<file path="src/rtl/elevator_dispatcher_pkg.sv">
// Shared encodings for the elevator dispatcher: FSM states and travel direction.
package elevator_dispatcher_pkg;

  localparam int STATE_W = 3;

  typedef enum logic [STATE_W-1:0] {
    ST_IDLE      = 3'd0,
    ST_MOVE_UP   = 3'd1,
    ST_MOVE_DOWN = 3'd2,
    ST_STOP      = 3'd3,
    ST_DOOR      = 3'd4,
    ST_FAULT     = 3'd5
  } disp_state_t;

  typedef enum logic {
    DIR_UP   = 1'b0,
    DIR_DOWN = 1'b1
  } dir_t;

endpackage

</file>
<file path="src/rtl/elevator_dispatcher_call_request_reg.sv">
// Pending call register: latches call buttons, clears the served floor,
// and reduces the pending set into above / below / here flags.
module call_request_reg
  import elevator_dispatcher_pkg::*;
#(
  parameter int NUM_FLOORS = 4,
  parameter int FLOOR_W    = 2
) (
  input  logic                  i_clk,
  input  logic                  i_rst,
  input  logic [NUM_FLOORS-1:0] i_call,
  input  logic [FLOOR_W-1:0]    i_floor,
  input  logic                  i_clear_en,
  output logic [NUM_FLOORS-1:0] o_pending,
  output logic                  o_above,
  output logic                  o_below,
  output logic                  o_here
);

  localparam logic [NUM_FLOORS-1:0] ONE_BIT = {{(NUM_FLOORS-1){1'b0}}, 1'b1};

  logic [NUM_FLOORS-1:0] r_pending;
  logic [NUM_FLOORS-1:0] w_clear_mask;
  logic                  w_above;
  logic                  w_below;

  // Select the current-floor bit for clearing while the car is stopped there
  always_comb begin
    w_clear_mask = {NUM_FLOORS{1'b0}};
    if (i_clear_en) begin
      w_clear_mask = ONE_BIT << i_floor;
    end else begin
      w_clear_mask = {NUM_FLOORS{1'b0}};
    end
  end

  // Accumulate new calls and drop the floor being served
  always_ff @(posedge i_clk or posedge i_rst) begin
    if (i_rst) begin
      r_pending <= {NUM_FLOORS{1'b0}};
    end else begin
      r_pending <= (r_pending | i_call) & ~w_clear_mask;
    end
  end

  // Reduce pending calls strictly above / strictly below the current floor
  always_comb begin
    w_above = 1'b0;
    w_below = 1'b0;
    for (int i = 0; i < NUM_FLOORS; i++) begin
      if (i > int'(i_floor)) begin
        w_above = w_above | r_pending[i];
      end else if (i < int'(i_floor)) begin
        w_below = w_below | r_pending[i];
      end else begin
        w_above = w_above;
      end
    end
  end

  assign o_pending = r_pending;
  assign o_above   = w_above;
  assign o_below   = w_below;
  assign o_here    = r_pending[i_floor];

endmodule

</file>
<file path="src/rtl/elevator_dispatcher.sv">
// Elevator dispatcher: tracks car floor, serves calls in the travel direction
// before reversing, holds the door for a fixed dwell, and issues one of
// Go_Up / Go_Down / Halt to the car FSM every cycle.
module elevator_dispatcher
  import elevator_dispatcher_pkg::*;
#(
  parameter int NUM_FLOORS  = 4,
  parameter int FLOOR_W     = 2,
  parameter int DOOR_CYCLES = 4
) (
  input  logic                  CLK,
  input  logic                  RESET,
  input  logic [NUM_FLOORS-1:0] Call_Req,
  input  logic                  Floor_Reached,
  input  logic                  Top_Limit_Hit,
  input  logic                  Bottom_Limit_Hit,
  output logic                  Go_Up,
  output logic                  Go_Down,
  output logic                  Halt,
  output logic [FLOOR_W-1:0]    Current_Floor,
  output logic [NUM_FLOORS-1:0] Pending,
  output logic                  Door_Open,
  output logic                  Busy,
  output logic [2:0]            Disp_State
);

  localparam int                 CNT_W      = (DOOR_CYCLES > 1) ? $clog2(DOOR_CYCLES) : 1;
  localparam logic [CNT_W-1:0]   DWELL_LOAD = CNT_W'(DOOR_CYCLES - 1);
  localparam logic [CNT_W-1:0]   CNT_ONE    = CNT_W'(1);
  localparam logic [FLOOR_W-1:0] TOP_FLOOR  = FLOOR_W'(NUM_FLOORS - 1);
  localparam logic [FLOOR_W-1:0] BOT_FLOOR  = {FLOOR_W{1'b0}};
  localparam logic [FLOOR_W-1:0] FLOOR_ONE  = FLOOR_W'(1);

  disp_state_t           r_state;
  dir_t                  r_dir;
  logic [FLOOR_W-1:0]    r_floor;
  logic [CNT_W-1:0]      r_cnt;
  logic                  r_go_up;
  logic                  r_go_down;
  logic                  r_halt;
  logic                  r_door;
  logic                  r_busy;

  logic [NUM_FLOORS-1:0] w_pending;
  logic                  w_above;
  logic                  w_below;
  logic                  w_here;
  logic                  w_clear_en;
  logic [FLOOR_W-1:0]    w_floor_inc;
  logic [FLOOR_W-1:0]    w_floor_dec;
  logic [FLOOR_W-1:0]    w_floor_aligned;
  logic                  w_stop_inc;
  logic                  w_stop_dec;
  logic                  w_pick_up;
  logic                  w_here_call;
  logic                  w_fault;

  assign w_clear_en = (r_state == ST_STOP) || (r_state == ST_DOOR);

  call_request_reg #(
    .NUM_FLOORS (NUM_FLOORS),
    .FLOOR_W    (FLOOR_W)
  ) u_call_request_reg (
    .i_clk      (CLK),
    .i_rst      (RESET),
    .i_call     (Call_Req),
    .i_floor    (r_floor),
    .i_clear_en (w_clear_en),
    .o_pending  (w_pending),
    .o_above    (w_above),
    .o_below    (w_below),
    .o_here     (w_here)
  );

  // Next-floor candidates, stop decisions, direction choice and fault detection
  always_comb begin
    w_floor_inc = r_floor;
    w_floor_dec = r_floor;
    if (r_floor == TOP_FLOOR) begin
      w_floor_inc = TOP_FLOOR;
    end else begin
      w_floor_inc = r_floor + FLOOR_ONE;
    end
    if (r_floor == BOT_FLOOR) begin
      w_floor_dec = BOT_FLOOR;
    end else begin
      w_floor_dec = r_floor - FLOOR_ONE;
    end
    w_stop_inc  = w_pending[w_floor_inc] || (w_floor_inc == TOP_FLOOR);
    w_stop_dec  = w_pending[w_floor_dec] || (w_floor_dec == BOT_FLOOR);
    w_pick_up   = w_above && ((r_dir == DIR_UP) || !w_below);
    w_here_call = Call_Req[r_floor];
    w_fault     = (Top_Limit_Hit && Bottom_Limit_Hit)
               || ((r_state == ST_MOVE_UP)   && Bottom_Limit_Hit)
               || ((r_state == ST_MOVE_DOWN) && Top_Limit_Hit);
  end

  // Stationary realignment: a single limit switch snaps the tracked floor
  always_comb begin
    w_floor_aligned = r_floor;
    if (Top_Limit_Hit && !Bottom_Limit_Hit) begin
      w_floor_aligned = TOP_FLOOR;
    end else if (Bottom_Limit_Hit && !Top_Limit_Hit) begin
      w_floor_aligned = BOT_FLOOR;
    end else begin
      w_floor_aligned = r_floor;
    end
  end

  // Dispatcher FSM with floor tracker, dwell counter and registered commands
  always_ff @(posedge CLK or posedge RESET) begin
    if (RESET) begin
      r_state   <= ST_IDLE;
      r_dir     <= DIR_UP;
      r_floor   <= BOT_FLOOR;
      r_cnt     <= {CNT_W{1'b0}};
      r_go_up   <= 1'b0;
      r_go_down <= 1'b0;
      r_halt    <= 1'b1;
      r_door    <= 1'b0;
      r_busy    <= 1'b0;
    end else if (w_fault) begin
      r_state   <= ST_FAULT;
      r_go_up   <= 1'b0;
      r_go_down <= 1'b0;
      r_halt    <= 1'b1;
      r_door    <= 1'b0;
      r_busy    <= 1'b1;
    end else begin
      case (r_state)
        ST_IDLE: begin
          r_floor <= w_floor_aligned;
          if (w_here) begin
            r_state <= ST_STOP;
            r_busy  <= 1'b1;
          end else if (w_pick_up) begin
            r_state <= ST_MOVE_UP;
            r_dir   <= DIR_UP;
            r_go_up <= 1'b1;
            r_halt  <= 1'b0;
            r_busy  <= 1'b1;
          end else if (w_below) begin
            r_state   <= ST_MOVE_DOWN;
            r_dir     <= DIR_DOWN;
            r_go_down <= 1'b1;
            r_halt    <= 1'b0;
            r_busy    <= 1'b1;
          end else begin
            r_state <= ST_IDLE;
          end
        end
        ST_MOVE_UP: begin
          if (Top_Limit_Hit) begin
            r_floor <= TOP_FLOOR;
            r_state <= ST_STOP;
            r_go_up <= 1'b0;
            r_halt  <= 1'b1;
          end else if (Floor_Reached) begin
            r_floor <= w_floor_inc;
            if (w_stop_inc) begin
              r_state <= ST_STOP;
              r_go_up <= 1'b0;
              r_halt  <= 1'b1;
            end else begin
              r_state <= ST_MOVE_UP;
            end
          end else begin
            r_state <= ST_MOVE_UP;
          end
        end
        ST_MOVE_DOWN: begin
          if (Bottom_Limit_Hit) begin
            r_floor   <= BOT_FLOOR;
            r_state   <= ST_STOP;
            r_go_down <= 1'b0;
            r_halt    <= 1'b1;
          end else if (Floor_Reached) begin
            r_floor <= w_floor_dec;
            if (w_stop_dec) begin
              r_state   <= ST_STOP;
              r_go_down <= 1'b0;
              r_halt    <= 1'b1;
            end else begin
              r_state <= ST_MOVE_DOWN;
            end
          end else begin
            r_state <= ST_MOVE_DOWN;
          end
        end
        ST_STOP: begin
          r_floor <= w_floor_aligned;
          r_cnt   <= DWELL_LOAD;
          r_state <= ST_DOOR;
          r_door  <= 1'b1;
        end
        ST_DOOR: begin
          r_floor <= w_floor_aligned;
          if (w_here_call) begin
            r_cnt <= DWELL_LOAD;
          end else if (r_cnt != {CNT_W{1'b0}}) begin
            r_cnt <= r_cnt - CNT_ONE;
          end else begin
            r_door <= 1'b0;
            if (w_pick_up) begin
              r_state <= ST_MOVE_UP;
              r_dir   <= DIR_UP;
              r_go_up <= 1'b1;
              r_halt  <= 1'b0;
            end else if (w_below) begin
              r_state   <= ST_MOVE_DOWN;
              r_dir     <= DIR_DOWN;
              r_go_down <= 1'b1;
              r_halt    <= 1'b0;
            end else begin
              r_state <= ST_IDLE;
              r_busy  <= 1'b0;
            end
          end
        end
        ST_FAULT: begin
          r_floor <= w_floor_aligned;
          r_state <= ST_FAULT;
        end
        default: begin
          r_state   <= ST_FAULT;
          r_go_up   <= 1'b0;
          r_go_down <= 1'b0;
          r_halt    <= 1'b1;
          r_door    <= 1'b0;
          r_busy    <= 1'b1;
        end
      endcase
    end
  end

  assign Go_Up         = r_go_up;
  assign Go_Down       = r_go_down;
  assign Halt          = r_halt;
  assign Current_Floor = r_floor;
  assign Pending       = w_pending;
  assign Door_Open     = r_door;
  assign Busy          = r_busy;
  assign Disp_State    = r_state;

endmodule
</file>
<file path="config.mk">
export PLATFORM = asap7
export DESIGN_NAME = elevator_dispatcher
export DESIGN_NICKNAME = d
export VERILOG_FILES = /design/src/rtl/elevator_dispatcher_pkg.sv /design/src/rtl/elevator_dispatcher_call_request_reg.sv /design/src/rtl/elevator_dispatcher.sv
export SDC_FILE = /design/constraint.sdc
export NUM_CORES = 1
export LEC_CHECK = 0
export BUFFER_PORTS_ARGS = -buffer_cell BUFx4_ASAP7_75t_R
export CORE_UTILIZATION = 45
export CORNER = TC
export DETAILED_ROUTE_END_ITERATION = 8
export GPL_ROUTABILITY_DRIVEN = 0
export PLACE_DENSITY = 0.69
export SLEW_MARGIN = 20
export SYNTH_ARGS = -nofsm -noshare
export SYNTH_HDL_FRONTEND = slang
export SYNTH_HIERARCHICAL = 1
export SYNTH_MINIMUM_KEEP_SIZE = 0
export SYNTH_SLANG_ARGS = --single-unit
export TNS_END_PERCENT = 50
</file>
<file path="constraint.sdc">
# times in ps, capacitances in fF
create_clock -name CLK -period 360 [get_ports CLK]
set_clock_uncertainty 20 [all_clocks]
set_input_delay 36 -clock CLK [delete_from_list [all_inputs] [get_ports CLK]]
set_output_delay 36 -clock CLK [all_outputs]
set_load 10 [all_outputs]
</file>
==> results_dict.tcl <==
set metrics [dict create \
    outcome "finished clean" \
    first_iter_violations 20 \
    post-layout-total-power_w 0.000230 \
    rsz_0062_raised_after_global_routing "false" \
    synthesis.area_per_instance_um2 0.118 \
    crit_chain "INVx3, NAND2x1, OA211x2, AO21x2, AND3x1, OA211x2, AOI21x1, AND3x1, OA22x2" \
    globalRoute.totalOverflow 0 \
    count_of_antenna_violating_nets_left_after_detailed_routing 0 \
    arrival_ps 358 \
    via_count 1777 \
    critPathSlowestCell "DFFASRHQNx1_ASAP7_75t_R" \
    grt_pass1_wl_um 705 \
    max-slew-margin-rel_pct 61.2 \
    cts-htree-levels 1 \
    final-hold-violation-count 0 \
    drv_cap 0 \
    tritoncts "built" \
    synth_sequential_area_ratio_pct 30.2 \
    globalRouteTotalUtil_pct 6.90 \
    power_density_nw_per_um2 8850 \
    fp.dieArea_um2 79.0 \
    layout.nets 234 \
    post_cts_resize_count 0 \
    timing.critical_path.fanout_max 9 \
    timing.setup.critical_path_class "register to register" \
    cp.required_ps 376 \
    standard_cell_row_count 25 \
    holdCritPathClass "input pin to register" \
    dp.final_hpwl_um 338 \
    avgRoutedWirePerCell_um 1.58 \
    leakage_nw 22.6 \
    synthesis.yosys.warnings 33 \
    die_width_um 8.89 \
    drcViolationCount 0 \
    grt_use_m2_pct 15.1 \
    syn2layout_area_growth_pct 21.8 \
    port-buffer-count 22 \
    drv_slew 0 \
    cts_max_path_buffers 2 \
    grt_max_degree 14 \
    firstDrtPassIters 3 \
    multiInputGateArea_um2 12.0 \
    start_util_pct 46.1 \
    synthesis.area_um2 21.4 \
    tightestPinTransition_ps 124 \
    seqCellArea_um2 6.44 \
    finalWorstSetupSlack_ps 18.0 \
    netlist_instances 181 \
    clkSlewWorstSetupHoldPaths_ps 36 \
    post-route-min-period_ps 342 \
    groute.layer.m4.usage_pct 1.80 \
    clkSinkCount 17 \
    antenna_cells_inserted 0 \
    post-synth-top-area-cell "DFFASRHQNx1_ASAP7_75t_R" \
    grt_pass1_vias 1578 \
    share_of_flip_flops_with_an_asynchronous_set_or_reset_pct 100 \
    finalSetupViolations 0 \
    busiest_layer "M2" \
    finalWirelength_um 434 \
    vias_per_cell 6.49 \
    synth_ff_type "DFFASRHQNx1_ASAP7_75t_R" \
    endpoint_kind "register" \
    critPathMaxStageDelay_ps 74 \
    place_worst_setup_slack_ps 21.8 \
    fillers 269 \
    root_buffer_cell "BUFx2_ASAP7_75t_R" \
    die_y_um 8.89 \
    cts_inserted_buffers 3 \
    post-route-period-util_pct 95.0 \
    setup.worst_path.start_class "register" \
    synth-seq-cells 17 \
    final_layout_size_suffix_gt1_share_pct 34.8 \
    grtUsagem3_pct 14.8 \
    fin_hold_ws_ps 4.97 \
    clk_latency_ps 47 \
    peakVddDrop_v 0.00185 \
    clock.fmax_mhz 2920 \
    post_synth_main_area_contributors "DFFASRHQNx1_ASAP7_75t_R 30%, AO21x1_ASAP7_75t_R 8.2%, OA21x2_ASAP7_75t_R 6.2%" \
    synth_top_cell_area_share_pct 30.2 \
    core_um2 46.3 \
    io-pin-count 23 \
    synth_cell_type_count 34 \
]
-- flip-flops by register name (all words and copies together), names as in the netlist --
signal and cells:
r_cnt 2, Go_Down 1, Current_Floor 2, r_dir 1, Door_Open 1, Disp_State 3, Go_Up 1, Halt 1
u_call_request_reg/o_pending 4, Busy 1
-- critical path: cells and delay by family, from the launching register on --
family	cells	cell delay, ps
AO/OA/AOI/OAI	5	154
buffers and inverters	1	23
flip-flops	1	74
AND/OR/NAND/NOR	3	59
-- final timing paths --
check | from | end | slack, ps | cells past startpoint
setup / recovery | Current_Floor[0] | Go_Up | 18 | 9
hold / removal | Call_Req[2] | u_call_request_reg/o_pending[2] | 5 | 4
setup reg to reg | Current_Floor[0] | Go_Up | 18 | 9
hold reg to reg | Halt | Halt | 35 | 1
max in group asynchronous | RESET | Halt | 244 | 3
min in group asynchronous | RESET | u_call_request_reg/o_pending[0] | 8 | 4
-- layout make-up --
class	count	share of cell area [%]
Multi-Input combinational cell	116	45.9
Sequential cell	17	24.8
Timing Repair Buffer	35	12.8
Inverter	35	6.39
Tap cell	50	5.60
Tie cell	17	2.86
Clock buffer	4	1.62
-- cells in the mapped netlist (all sizes together) (3+ instances only) --
library cell  count
NAND2            14
OA22              4
OR2               3
OA21             13
AND4              4
AND2              4
INV              35
OR3               5
AO221             3
DFFASRHQN        17
BUF              11
AOI21            11
AO21             21
OA211             4
AO32              4
NOR2              3
AND3             11
-- logic make-up (layout without fill, tap and decap cells) --
group | count (synthesis) | count (layout) | synth area share [%]
AOI/OAI and AO/OA | 67 | 67 | 34.5
buffers and inverters | 46 | 74 | 13.4
DFF | 17 | 17 | 30.2
other | 2 | 17 | 0.410
and+or+nand+nor | 49 | 49 | 21.5
-- what timing repair did --
item / 4_1_cts / 5_1_grt
hold buffers: 3 / 0
setup buffers: 0 / 0
hold endpoints to repair: 8 / 0
-- where the power goes --
| group | total (W) | internal [W] | switching, W |
|---|---|---|---|
| clock network | 0.0000396 | 0.0000202 | 0.0000194 |
| logic | 0.000126 | 0.0000502 | 0.0000760 |
| registers | 0.0000646 | 0.0000585 | 0.00000608 |
| total | 0.000230 | 0.000129 | 0.000101 |
-- cell usage in the layout (no fill, tap or decap), drive strengths merged --
master     instances
AND5               2
OA211              4
AO221              3
OA22               4
AND4               4
OR4                2
OA21              13
NOR2               3
AND3              11
INV               35
AO32               4
TIEHI             17
AO21              21
NOR3               1
NAND2             14
DFFASRHQN         17
OA33               1
AOI21             11
OR2                3
AOI22              2
OAI22              1
OR3                5
OAI21              2
AND2               4
AO22               1
BUF               39
-- metal layers --
metal / vias up / wire [um]
M1: 694 / -
M2: 978 / 163
M3: 89 / 221
M4: 16 / 38
M5: 0 / 10
M6: 0 / 0
M7: - / 0
-- through the flow --
stage | cells | setup TNS, ps | area (um2) | utilization, %
finish | 274 | 0 | 26.0 | 56.2
global route | 274 | 0 | 26.0 | 56.2
CTS | 274 | 0 | 26.0 | 56.2
detailed placement | 267 | 0 | 25.4 | 54.8
global placement | 267 | 0 | 25.4 | 54.8
floorplan | 196 | -40.7 | 22.0 | -
Note: power is estimated with default switching activity, not from simulation.
